**src/rtl/seq_mult_pkg.sv**
```systemverilog
// rtl/seq_mult_pkg.sv - shared types and constants for the shift-add multiplier
package seq_mult_pkg;

  typedef enum logic [1:0] {
    ST_IDLE = 2'd0,
    ST_CALC = 2'd1,
    ST_DONE = 2'd2
  } state_e;

  localparam int DEF_WIDTH = 4;
  localparam int PROD_W    = 2 * DEF_WIDTH;

endpackage

```
**src/rtl/seq_mult_fsm.sv**
```systemverilog
// rtl/seq_mult_fsm.sv - sequencing FSM and iteration counter for the multiplier
module seq_mult_fsm
  import seq_mult_pkg::*;
#(
  parameter int WIDTH = DEF_WIDTH
) (
  input  logic clk,
  input  logic rst_n,
  input  logic start,
  output logic load,
  output logic shift,
  output logic finish,
  output logic calc,
  output logic busy,
  output logic done
);

  localparam int CNT_W = $clog2(WIDTH) + 1;

  state_e             state_q, state_d;
  logic [CNT_W-1:0]   cnt_q, cnt_d;

  // State and counter registers; reset aborts any operation in flight.
  always_ff @(posedge clk) begin
    if (!rst_n) begin
      state_q <= ST_IDLE;
      cnt_q   <= '0;
    end else begin
      state_q <= state_d;
      cnt_q   <= cnt_d;
    end
  end

  // Next state, counter update and datapath strobes.
  always_comb begin
    state_d = state_q;
    cnt_d   = cnt_q;
    load    = 1'b0;
    shift   = 1'b0;
    finish  = 1'b0;
    case (state_q)
      ST_IDLE: begin
        if (start) begin
          load    = 1'b1;
          cnt_d   = '0;
          state_d = ST_CALC;
        end
      end
      ST_CALC: begin
        shift = 1'b1;
        cnt_d = cnt_q + 1'b1;
        if (cnt_q == CNT_W'(WIDTH - 1)) begin
          finish  = 1'b1;
          state_d = ST_DONE;
        end
      end
      ST_DONE: begin
        state_d = ST_IDLE;
      end
      default: begin
        state_d = ST_IDLE;
      end
    endcase
  end

  assign calc = (state_q == ST_CALC);
  assign busy = (state_q != ST_IDLE);
  assign done = (state_q == ST_DONE);

endmodule

```
**src/rtl/seq_mult_ctrl.sv**
```systemverilog
// rtl/seq_mult_ctrl.sv - shift-add sequential multiplier controller with datapath registers
module seq_mult_ctrl
  import seq_mult_pkg::*;
#(
  parameter int WIDTH = DEF_WIDTH
) (
  input  logic               clk,
  input  logic               rst_n,
  input  logic               mult_start,
  input  logic [WIDTH-1:0]   mult_a,
  input  logic [WIDTH-1:0]   mult_b,
  output logic               mult_busy,
  output logic               mult_done,
  output logic [2*WIDTH-1:0] mult_product,
  output logic               mux_sel
);

  logic load, shift, finish, calc;

  logic [WIDTH-1:0]   mcand_q, mcand_d;
  logic [WIDTH-1:0]   mq_q, mq_d;
  logic [WIDTH:0]     acc_q, acc_d;
  logic [2*WIDTH-1:0] prod_q, prod_d;

  logic [WIDTH:0]     sum;
  logic [WIDTH-1:0]   operand;

  seq_mult_fsm #(.WIDTH(WIDTH)) u_fsm (
    .clk    (clk),
    .rst_n  (rst_n),
    .start  (mult_start),
    .load   (load),
    .shift  (shift),
    .finish (finish),
    .calc   (calc),
    .busy   (mult_busy),
    .done   (mult_done)
  );

  // The multiplier LSB picks the add operand, but only while iterating.
  assign mux_sel = calc & mq_q[0];
  assign operand = mux_sel ? mcand_q : '0;
  // Accumulator is one bit wider so the carry out of the add survives the shift.
  assign sum     = acc_q + {1'b0, operand};

  // Datapath registers.
  always_ff @(posedge clk) begin
    if (!rst_n) begin
      mcand_q <= '0;
      mq_q    <= '0;
      acc_q   <= '0;
      prod_q  <= '0;
    end else begin
      mcand_q <= mcand_d;
      mq_q    <= mq_d;
      acc_q   <= acc_d;
      prod_q  <= prod_d;
    end
  end

  // Operand capture, add-shift step and product load on the final iteration.
  always_comb begin
    mcand_d = mcand_q;
    mq_d    = mq_q;
    acc_d   = acc_q;
    prod_d  = prod_q;
    if (load) begin
      mcand_d = mult_a;
      mq_d    = mult_b;
      acc_d   = '0;
    end else if (shift) begin
      acc_d = {1'b0, sum[WIDTH:1]};
      mq_d  = {sum[0], mq_q[WIDTH-1:1]};
      if (finish) begin
        prod_d = {sum[WIDTH:1], sum[0], mq_q[WIDTH-1:1]};
      end
    end
  end

  assign mult_product = prod_q;

endmodule
```
**config.mk**
```make
export PLATFORM = ihp-sg13g2
export DESIGN_NAME = seq_mult_ctrl
export DESIGN_NICKNAME = d
export VERILOG_FILES = /design/src/rtl/seq_mult_pkg.sv /design/src/rtl/seq_mult_fsm.sv /design/src/rtl/seq_mult_ctrl.sv
export SDC_FILE = /design/constraint.sdc
export NUM_CORES = 1
export LEC_CHECK = 0
export BUFFER_PORTS_ARGS = -buffer_cell sg13g2_buf_2
export CAP_MARGIN = 20
export CORE_MARGIN = 20
export CORE_UTILIZATION = 42
export CTS_BUF_LIST = sg13g2_buf_2
export DETAILED_ROUTE_END_ITERATION = 10
export GPL_TIMING_DRIVEN = 0
export PLACE_DENSITY = 0.66
export SYNTH_ARGS = -nofsm -noshare
export SYNTH_HDL_FRONTEND = slang
export SYNTH_SLANG_ARGS = --single-unit
```
**constraint.sdc**
```tcl
create_clock -name clk -period 3 [get_ports clk]
set_clock_uncertainty 0.15 [all_clocks]
set_input_delay 0 -clock clk [delete_from_list [all_inputs] [get_ports clk]]
set_output_delay 0 -clock clk [all_outputs]
set_load 0.1 [all_outputs]
```
==> results of run 1 <==
-- worst min-delay path, stage by stage, from the launching register on --
cell and delay, ns:
dfrbpq_1 0.21, nand3_1 0.04, o21ai_1 0.04
-- sequential cells by signal, indices dropped and copies added, names as in the netlist --
| signal | count |
|---|---|
| mcand_q | 4 |
| mult_product | 8 |
| mq_q | 4 |
| acc_q | 4 |
| u_fsm.cnt_q | 3 |
| u_fsm.state_q | 2 |
-- cells by family (layout without fill, tap and decap cells) --
logic type	Yosys count	after routing	share of synthesized area [%]
AND/OR/NAND/NOR	73	73	26.3
AO/OA/AOI/OAI	37	37	14.8
flip-flops	25	25	50.9
buffers and inverters	15	59	4.68
XOR/XNOR	5	5	3.02
other	1	25	0.302
-- stage by stage --
step           hold WS, ns  worst slack (ns)  instances
6_report             0.156              1.58        224
5_1_grt              0.168              1.47        224
4_1_cts              0.160              1.56        224
3_5_place_dp        0.0285              1.60        205
3_3_place_gp        0.0207              1.72        200
2_1_floorplan      -0.0473              1.52        180
-- cell usage in the layout, fill, tap and decap left out, drive strengths merged, types with 4 or more instances in the layout --
master,n
inv,11
nor3,7
o21ai,9
buf,37
a21oi,20
xor2,4
tiehi,25
a22oi,5
dlygate4sd3,11
nor2,11
nand3,10
dfrbpq,25
nand2,30
-- worst paths after layout --
path / end / slack [ns] / start
min reg2reg: mult_product[7] / 0.16 / mult_product[7]
min: mult_product[7] / 0.16 / mult_product[7]
max: mult_product[6] / 1.58 / u_fsm.state_q[0]
max reg2reg: mult_product[6] / 1.58 / u_fsm.state_q[0]
-- power breakdown --
part | switching (mW) | total (mW) | internal (mW)
clock | 0.0726 | 0.109 | 0.0366
sequential | 0.00789 | 0.468 | 0.460
combinational | 0.0370 | 0.0631 | 0.0260
-- area by class of cell --
cell class              instances  area (um^2)
inverters                       8         43.5
clock inverters                 3         16.3
repair buffers                 36          397
tie cells                      25          181
plain buffers                   7         68.9
multi-input cells             115         1060
clock buffers                   5         45.4
fillers                       318         2380
flip-flops and latches         25         1220
-- repair_timing --
action,CTS,global route
hold buffers,11,0
hold endpoints to repair,17,0
resized for setup,0,0
endpoints found under the setup margin,0,0
-- Yosys cell counts (3+ instances only) --
master | instances | area [um^2]
or2_1 | 3 | 27.2
xor2_1 | 4 | 58.1
o21ai_1 | 9 | 81.6
nor3_1 | 5 | 45.4
dfrbpq_1 | 25 | 1220
nand2_1 | 29 | 210
a21o_1 | 3 | 38.1
a21oi_1 | 20 | 181
nand4_1 | 3 | 32.7
a22oi_1 | 5 | 54.2
nand3_1 | 10 | 90.7
inv_1 | 8 | 43.5
nor2_1 | 11 | 79.8
buf_1 | 5 | 36.3
-- routing by layer --
| metal | vias up | track usage [%] |
|---|---|---|
| Metal1 | 661 | - |
| Metal2 | 528 | 13.8 |
| Metal3 | 34 | 7.27 |
| Metal4 | 0 | 0 |
| Metal5 | - | 0 |
==> out/qor.csv, run 1 <==
stage,metric,value,unit
sta,fmax,702,MHz
floorplanning,tapCellCount,0,
synth,synth_ff_type,dfrbpq_1,
detailed_routing,routed_wl,4.66,mm
critical_path,path_buf_inv,3,
place,gp_congestion,0.496,
clocking,cts_tree,done,
floorplanning,fp.dieW,116,um
clocking,htreeDepth,2,
synth,synth_cell_types,28,
critical_path,worst_ep_arrival_time,1.37,ns
place,hpwl,3.62,mm
critical_path,critPathKind,reg2reg,
critical_path,end_kind,flip-flop,
sta,setup_viol,0,
clocking,clk_latency,0.21,ns
final_layout,final_util,56.1,%
synth,synthCells,156,
grt,grt_max_degree,9,
status,outcome,completed,
grt,grt_pass1_vias,1177,
power,power_density,211,nW/um^2
detailed_routing,drt-metal2-wl,2.60,mm
sta,period_share,47.5,%
clocking,cts.sinks,25,
sta,rsz0062_at_grt,false,
critical_path,worst-path-stages,8,
sta,finalMaxSlewViolations,0,
critical_path,cp-start-kind,flip-flop,
clocking,cts_buffers,5,
power,power,0.640,mW
sta,tns,0,ns
detailed_routing,viasPerCell,5.46,
floorplanning,dieHeight,116,um
final_layout,area_delta_synth_final,26.3,%
critical_path,required,2.94,ns
critical_path,cpLargestDelayFamily,simple AND/OR/NAND/NOR gates,
detailed_routing,drcViolationCount,0,
sta,final-hold-violation-count,0,
sta,drv_fanout,0,
synth,ys_seq_area_share,50.9,%
critical_path,max_stage_delay,0.23,ns
clocking,clk_pin_slew_worst_paths,0.08,ns
sta,tightest_slew,0.257,ns
critical_path,cp_max_fo,8,
detailed_routing,wl_per_cell,20.8,um
power,peakVddDrop,4.06,mV
final_layout,final_area,3040,um^2
detailed_routing,drtAntennaViolNets,0,
floorplanning,core,5410,um^2
floorplanning,die_area,13400,um^2
synth,yosysWarnings,1,
detailed_routing,first_pass_iters,4,
floorplanning,std_cell_rows,19,
job,maxCapViolCount,0,
grt,track_usage,5.04,%
grt,grt_pass1_wl,7.54,mm
place,dpl_cell_area,2800,um^2
floorplanning,start_util,44.4,%
detailed_routing,top_layer,Metal4,
power,p_leak,159,nW
final_layout,drive_above_1_share,14.3,%
final_layout,antennaDiodeCount,0,
grt,gr-total-overflow,0,
synth,synth_area,2400,um^2
clocking,cts-root-buf,buf_2,
final_layout,nNetsFinal,234,
sta,fin_crit,1.42,ns
min_path,min-delay-path-class,reg2reg,
critical_path,reg2regPathDepth,8,
grt,antenna_found_initial,0,
sta,timing.slew.headroom,89.8,%
min_path,whs_path_depth,2,
synth,syn_area_per_cell,15.4,um^2
critical_path,slowest_stage,dfrbpq_1,
detailed_routing,vias,1223,
critical_path,path_cells,nor2b_2 -> buf_8 -> buf_1 -> nand2_2 -> inv_1 -> nand4_1 -> and4_1 -> nor3_2,
detailed_routing,wl_metal4,158,um
detailed_routing,wl_metal3,1.90,mm
synth,synth-seq-cells,25,
clocking,cts_buffer_depth,2,
detailed_routing,drt_first_iter_violations,49,
clocking,cts_setup_buffers,0,
floorplanning,ios,22,
place,io_buffers,20,
Note: power is estimated with default switching activity, not from simulation.
==> run 2: changes to the inputs <==
Settings changed: PLACE_DENSITY 0.66 to 0.68.
Clock period 3 ns to 1.3 ns, I/O delays scaled along.
==> run 2 against run 1 <==
Net effect:
- via count increased by 2.3%
- register-to-register slack worse by 1.5 ns
- critical path depth fell by 3
- core utilization rose by 0.97 points
- non-clock buffer count up 1
- fmax rose by 17%
- setup slack got worse by 1.5 ns
- final area increased by 1.7%
- power up 130%
- wire length increased by 7.2%
- critical endpoint is now acc_q[2]
==> out/qor.csv, run 2 (synthesis gave the netlist of run 1 again) <==
stage,metric,value,unit,change
final_layout,antennaDiodeCount,0,,unchanged
power,intPower,1.22,mW,+130%
critical_path,cp-start-kind,flip-flop,,
clocking,clk_latency,0.21,ns,about the same
critical_path,worst_ep_arrival_time,1.15,ns,-0.22 ns
final_layout,final_util,57.1,%,+0.97 points
grt,antenna_found_initial,0,,unchanged
sta,period_share,94.0,%,+47 points
clocking,clk_pin_slew_worst_paths,0.08,ns,about the same
critical_path,end_kind,flip-flop,,
critical_path,r2r_setup_slack,0.08,ns,-1.50 ns
sta,tightest_slew,0.217,ns,-0.0400 ns
floorplanning,core,5410,um^2,unchanged
critical_path,critPathKind,reg2reg,,
critical_path,reg2regPathDepth,5,,-3
detailed_routing,vias,1251,,+2.3%
clocking,cts_buffer_depth,2,,unchanged
power,p_comb_share,10.6,%,+0.7 points
floorplanning,dieHeight,116,um,unchanged
floorplanning,ios,22,,unchanged
final_layout,final_area,3090,um^2,+1.7%
status,outcome,completed,,
detailed_routing,drtAntennaViolNets,0,,unchanged
detailed_routing,wl_metal3,1.95,mm,+2.8%
floorplanning,std_cell_rows,19,,unchanged
power,switching_share,18.8,%,+0.40 points
detailed_routing,viasPerCell,5.56,,+1.8%
min_path,min_to,mult_product[7],,
power,p_leak,157,nW,-0.85%
final_layout,nNetsFinal,235,,+0.43%
place,gp_congestion,0.502,,+1.3%
place,hpwl,3.68,mm,+1.9%
final_layout,final_common_cell,nand2_1,,
critical_path,timing.rr.end,acc_q[2],,
grt,track_usage,5.28,%,+0.24 points
floorplanning,fp.dieW,116,um,unchanged
detailed_routing,first_pass_iters,4,,unchanged
floorplanning,start_util,44.4,%,unchanged
final_layout,largest_reg_flops,8,,unchanged
place,dpl_cell_area,2800,um^2,about the same
detailed_routing,drcViolationCount,0,,unchanged
grt,grt_pass1_vias,1299,,+10%
critical_path,required,1.22,ns,-1.72 ns
detailed_routing,drt_first_iter_violations,92,,+88%
clocking,cts.sinks,25,,unchanged
sta,drv_fanout,0,,unchanged
clocking,cts_tree,done,,
sta,final-hold-violation-count,0,,unchanged
sta,timing.slew.headroom,91.4,%,+1.6 points
power,p_seq_share,72.2,%,-0.9 points
grt,gr-total-overflow,0,,unchanged
sta,fin_ws,0.0782,ns,-1.50 ns
min_path,hold_start,mult_product[7],,
power,clockPowerShare,17.1,%,about the same
clocking,cts_buffers,5,,unchanged
critical_path,cp_max_fo,4,,-4
job,maxCapViolCount,0,,unchanged
final_layout,drive_above_1_share,19.1,%,+4.8 points
power,power_density,485,nW/um^2,+130%
clocking,htreeDepth,2,,unchanged
power,power,1.50,mW,+130%
critical_path,timing.rr.start,acc_q[0],,
place,io_buffers,20,,unchanged
power,p_switching,0.281,mW,+140%
sta,finalMaxSlewViolations,0,,unchanged
detailed_routing,wl_metal4,252,um,+59%
power,peakVddDrop,7.26,mV,+79%
place,pre_cts_slack,-0.117,ns,-1.71 ns
min_path,min-delay-path-class,reg2reg,,
floorplanning,tapCellCount,0,,unchanged
final_layout,most-common-layout-cells,"29 x nand2_1, 28 x buf_2, 25 x tiehi",,
floorplanning,die_area,13400,um^2,unchanged
min_path,whs_path_depth,2,,unchanged
sta,setup_viol,0,,unchanged
final_layout,area_delta_synth_final,28.5,%,
sta,fmax,818,MHz,+17%
grt,grt_max_degree,9,,unchanged
grt,grt_pass1_wl,8.04,mm,+6.6%
detailed_routing,routed_wl,4.99,mm,+7.2%
detailed_routing,wl_per_cell,22.2,um,+6.7%
clocking,cts-root-buf,buf_2,,
sta,fin_crit,1.22,ns,-0.202 ns
detailed_routing,drt-metal2-wl,2.79,mm,+7.3%
[run 2: layout make-up]
| cell class | instances | area (um^2) |
|---|---|---|
| clock buffers | 5 | 45.4 |
| clock inverters | 3 | 16.3 |
| tie cells | 25 | 181 |
| flip-flops and latches | 25 | 1230 |
| repair buffers | 38 | 439 |
| inverters | 8 | 49.0 |
| fillers | 320 | 2320 |
| plain buffers | 6 | 61.7 |
| multi-input cells | 115 | 1060 |
[run 2: power by group through the flow]
stage	registers (mW)	logic, mW	clock network, mW
detailed placement	1.10	0.124	0
finish	1.08	0.159	0.257
global placement	1.10	0.116	0
CTS	1.08	0.149	0.260
global route	1.08	0.176	0.288
floorplan	1.10	0.0880	0
[run 2: critical path, stage by stage, from the launching register on]
cell and delay, ns:
dfrbpq_2 0.23, a22oi_1 0.11, o21ai_1 0.22, buf_1 0.14
a22oi_1 0.07, nor4_1 0.16
[run 2: metrics by stage]
| step | cells | setup TNS, ns | hold slack (ns) |
|---|---|---|---|
| floorplan | 180 | 0 | -0.0473 |
| global placement | 200 | 0 | 0.0218 |
| detailed placement | 205 | -0.951 | 0.0294 |
| CTS | 225 | 0 | 0.159 |
| global route | 225 | -0.0313 | 0.174 |
| finish | 225 | 0 | 0.159 |
[run 2: timing repair]
item	4_1_cts	5_1_grt
hold buffers	10	0
setup buffers	2	1
gates resized for setup	6	9
endpoints found under the setup margin	16	13
gates cloned	0	0
pin swaps	0	8
endpoints found under the hold margin	17	0
[run 2: worst max path at each step]
| stage | end | start | depth (start not counted) |
|---|---|---|---|
| CTS | mq_q[3] | u_fsm.state_q[0] | 7 |
| global route | acc_q[2] | acc_q[0] | 5 |
| finish | acc_q[2] | acc_q[0] | 5 |
| detailed placement | mult_product[6] | u_fsm.state_q[1] | 7 |
| global placement | mult_product[4] | u_fsm.state_q[1] | 6 |
| floorplan | mult_product[6] | u_fsm.state_q[0] | 7 |
[run 2: layer usage]
| metal | vias to the layer above | share of wire, % | global-route usage [%] |
|---|---|---|---|
| Metal1 | 663 | - | - |
| Metal2 | 546 | 56 | 14.6 |
| Metal3 | 42 | 39 | 7.29 |
| Metal4 | 0 | 5.0 | 0.246 |
| Metal5 | - | 0 | 0 |
==> run 3: changes to the inputs <==
--- a/config.mk
+++ b/config.mk
@@ -8,5 +8,5 @@
 export BUFFER_PORTS_ARGS = -buffer_cell sg13g2_buf_2
-export CAP_MARGIN = 20
+export CAP_MARGIN = 10
 export CORE_MARGIN = 20
-export CORE_UTILIZATION = 42
+export CORE_UTILIZATION = 52
 export CTS_BUF_LIST = sg13g2_buf_2
@@ -14,3 +14,3 @@
 export GPL_TIMING_DRIVEN = 0
-export PLACE_DENSITY = 0.68
+export PLACE_DENSITY = 0.82
 export SYNTH_ARGS = -nofsm -noshare
==> constraint.sdc (replaced) <==
create_clock -name clk -period 1.3 [get_ports clk]
set_clock_uncertainty 0.15 [all_clocks]
set_input_delay 0.26 -clock clk [delete_from_list [all_inputs] [get_ports clk]]
set_output_delay 0.26 -clock clk [all_outputs]
set_load 0.1 [all_outputs]
==> run 3 against run 2 <==
Net effect:
- die area shrank 13%
- final area shrank 1.5%
- sequential share of layout area grew 0.38 points
- wire length fell by 1.4%
- clock power decreased by 4%
- sequential power about the same
- count of clock-buffer cells in the layout unchanged
- largest power group unchanged
==> out/qor.csv, run 3 (synthesis gave the netlist of run 1 again) <==
stage,metric,value,unit,change
floorplanning,dieHeight,108,um,-6.6%
critical_path,crit_top_cell,buf_16,,
clocking,cts_hold_buf,0,,-10
floorplanning,die_area,11700,um^2,-13%
floorplanning,std_cell_rows,17,,-2
sta,timing.slew.headroom,91.4,%,about the same
floorplanning,fp.dieW,108,um,-6.6%
final_layout,multi_input_area,1070,um^2,+0.17%
floorplanning,core,4350,um^2,-20%
power,switching_share,18.4,%,-0.34 points
place,gp_congestion,0.507,,+1.0%
power,p_seq_share,72.9,%,+0.7 points
sta,tightest_slew,0.217,ns,-0.000127 ns
status,outcome,completed,,
clocking,clk_pin_slew_worst_paths,0.07,ns,about the same
final_layout,seqCellArea,1230,um^2,-0.59%
final_layout,area_delta_synth_final,26.6,%,
job,maxCapViolCount,0,,unchanged
detailed_routing,drcViolationCount,0,,unchanged
detailed_routing,first_pass_iters,4,,unchanged
sta,timing.hold.ws,0.0632,ns,-0.0957 ns
clocking,cts-root-buf,buf_2,,
critical_path,path_buf_inv,4,,+3
critical_path,cpLargestDelayFamily,buffers and inverters,,
sta,finalMaxSlewViolations,0,,unchanged
critical_path,reg2regPathDepth,9,,+4
power,p_switching,0.273,mW,-2.9%
final_layout,largest_reg_flops,8,,unchanged
critical_path,max_stage_delay,0.20,ns,-0.03 ns
min_path,min-delay-path-class,in2reg,,
grt,globalRoutemetal4Util,0.0429,%,-0.20 points
power,intPower,1.21,mW,-0.68%
sta,fin_ws,0.0115,ns,-0.0667 ns
detailed_routing,drtAntennaViolNets,0,,unchanged
critical_path,r2r_setup_slack,0.04,ns,-0.04 ns
critical_path,critPathKind,reg2out,,
detailed_routing,wl_per_cell,22.0,um,-0.96%
clocking,cts_buffer_depth,2,,unchanged
critical_path,required,0.89,ns,-0.33 ns
power,p_comb_share,10.3,%,-0.3 points
critical_path,slowest_stage,dfrbpq_2,,
critical_path,worst-path-stages,6,,+1
sta,period_share,99.1,%,+5.1 points
final_layout,drive_above_1_share,18.3,%,-0.81 points
place,hpwl,3.68,mm,-0.10%
detailed_routing,drt_first_iter_violations,91,,-1.1%
floorplanning,tapCellCount,0,,unchanged
critical_path,setup.worst_path.end,mux_sel,,
clocking,cts_tree,done,,
final_layout,antennaDiodeCount,0,,unchanged
detailed_routing,routed_wl,4.92,mm,-1.4%
place,io_buffers,20,,unchanged
grt,busiest_layer,Metal2,,
critical_path,path_cells,nor2b_2 -> buf_8 -> buf_16 -> nand2_2 -> inv_4 -> buf_16,,
sta,drv_fanout,0,,unchanged
grt,grt_pass1_vias,1260,,-3.0%
sta,fin_crit,1.29,ns,+0.0667 ns
power,clockPowerShare,16.7,%,-0.4 points
power,power_density,487,nW/um^2,+0.43%
grt,gr-total-overflow,0,,unchanged
sta,tns,0,ns,unchanged
sta,rsz0062_at_grt,true,,
sta,fmax,776,MHz,-5.2%
sta,setup_viol,0,,unchanged
clocking,htreeDepth,2,,unchanged
critical_path,end_kind,output port,,
grt,track_usage,6.32,%,+1.0 points
sta,final-hold-violation-count,0,,unchanged
final_layout,final_common_cell,nand2_1,,
floorplanning,ios,22,,unchanged
clocking,cts_buffers,5,,unchanged
min_path,hold_start,mult_a[2],,
grt,antenna_found_initial,0,,unchanged
power,peakVddDrop,13.1,mV,+80%
critical_path,worst_ep_arrival_time,0.88,ns,-0.27 ns
place,pre_cts_slack,-0.0901,ns,+0.0269 ns
grt,gr-usage-metal2,17.9,%,+3.3 points
detailed_routing,viasPerCell,5.67,,+1.9%
power,p_leak,97.3,nW,-38%
grt,grt_util_metal3,8.52,%,+1.2 points
critical_path,cp-start-kind,flip-flop,,
clocking,cts.sinks,25,,unchanged
final_layout,fillers,211,,-34%
detailed_routing,vias,1269,,+1.4%
critical_path,timing.rr.end,acc_q[0],,
critical_path,cp_max_fo,6,,+2
grt,grt_max_degree,9,,unchanged
clocking,clk_latency,0.21,ns,about the same
floorplanning,start_util,55.3,%,+11 points
critical_path,timing.rr.start,u_fsm.state_q[0],,
grt,grt_pass1_wl,7.83,mm,-2.5%
final_layout,most-common-layout-cells,"29 x nand2_1, 27 x buf_2, 25 x tiehi",,
final_layout,nNetsFinal,234,,-0.43%
min_path,whs_path_depth,3,,+1
critical_path,startpoint,u_fsm.state_q[0],,
[run 3: worst min-delay path by stage]
stage and to:
2_1_floorplan mult_product[0], 3_3_place_gp mult_product[7], 3_5_place_dp mult_product[7], 4_1_cts mcand_q[2], 5_1_grt mq_q[3], 6_report mcand_q[2]
[run 3: layout make-up]
type	count	area share, %
clock inverters	3	0.537
plain buffers	6	2.03
tie cells	25	5.96
repair buffers	37	13.1
flip-flops and latches	25	40.3
clock buffers	5	1.49
multi-input cells	115	35.0
inverters	8	1.61
[run 3: power groups by stage]
stage / combinational [mW] / sequential, mW / clock (mW)
global placement: 0.115 / 1.10 / 0
global route: 0.168 / 1.08 / 0.280
finish: 0.153 / 1.08 / 0.248
detailed placement: 0.125 / 1.10 / 0
CTS: 0.147 / 1.08 / 0.254
floorplan: 0.0880 / 1.10 / 0
[run 3: timing repair]
action	4_1_cts	5_1_grt
gates resized for setup	10	5
setup buffers	9	4
pin swaps	1	4
hold endpoints to repair	0	0
cloned	0	0
setup endpoints to repair	15	19
[run 3: metrics by stage]
stage	utilization [%]	cells	power, mW	cell area, um^2
3_5_place_dp	64.3	205	1.23	2800
5_1_grt	70.0	224	1.53	3040
3_3_place_gp	63.5	200	1.22	2760
6_report	70.0	224	1.48	3040
4_1_cts	69.2	222	1.48	3010
2_1_floorplan	-	180	1.19	2580
[run 3: layer usage]
| layer | vias up | routed length, um |
|---|---|---|
| Metal4 | 0 | 157 |
| Metal1 | 659 | - |
| Metal2 | 573 | 2850 |
| Metal5 | - | 0 |
| Metal3 | 37 | 1920 |
[run 3: worst min-delay path, stage by stage]
cell and delay (ns):
buf_2 0.06, nand2_1 0.03, a21oi_1 0.05
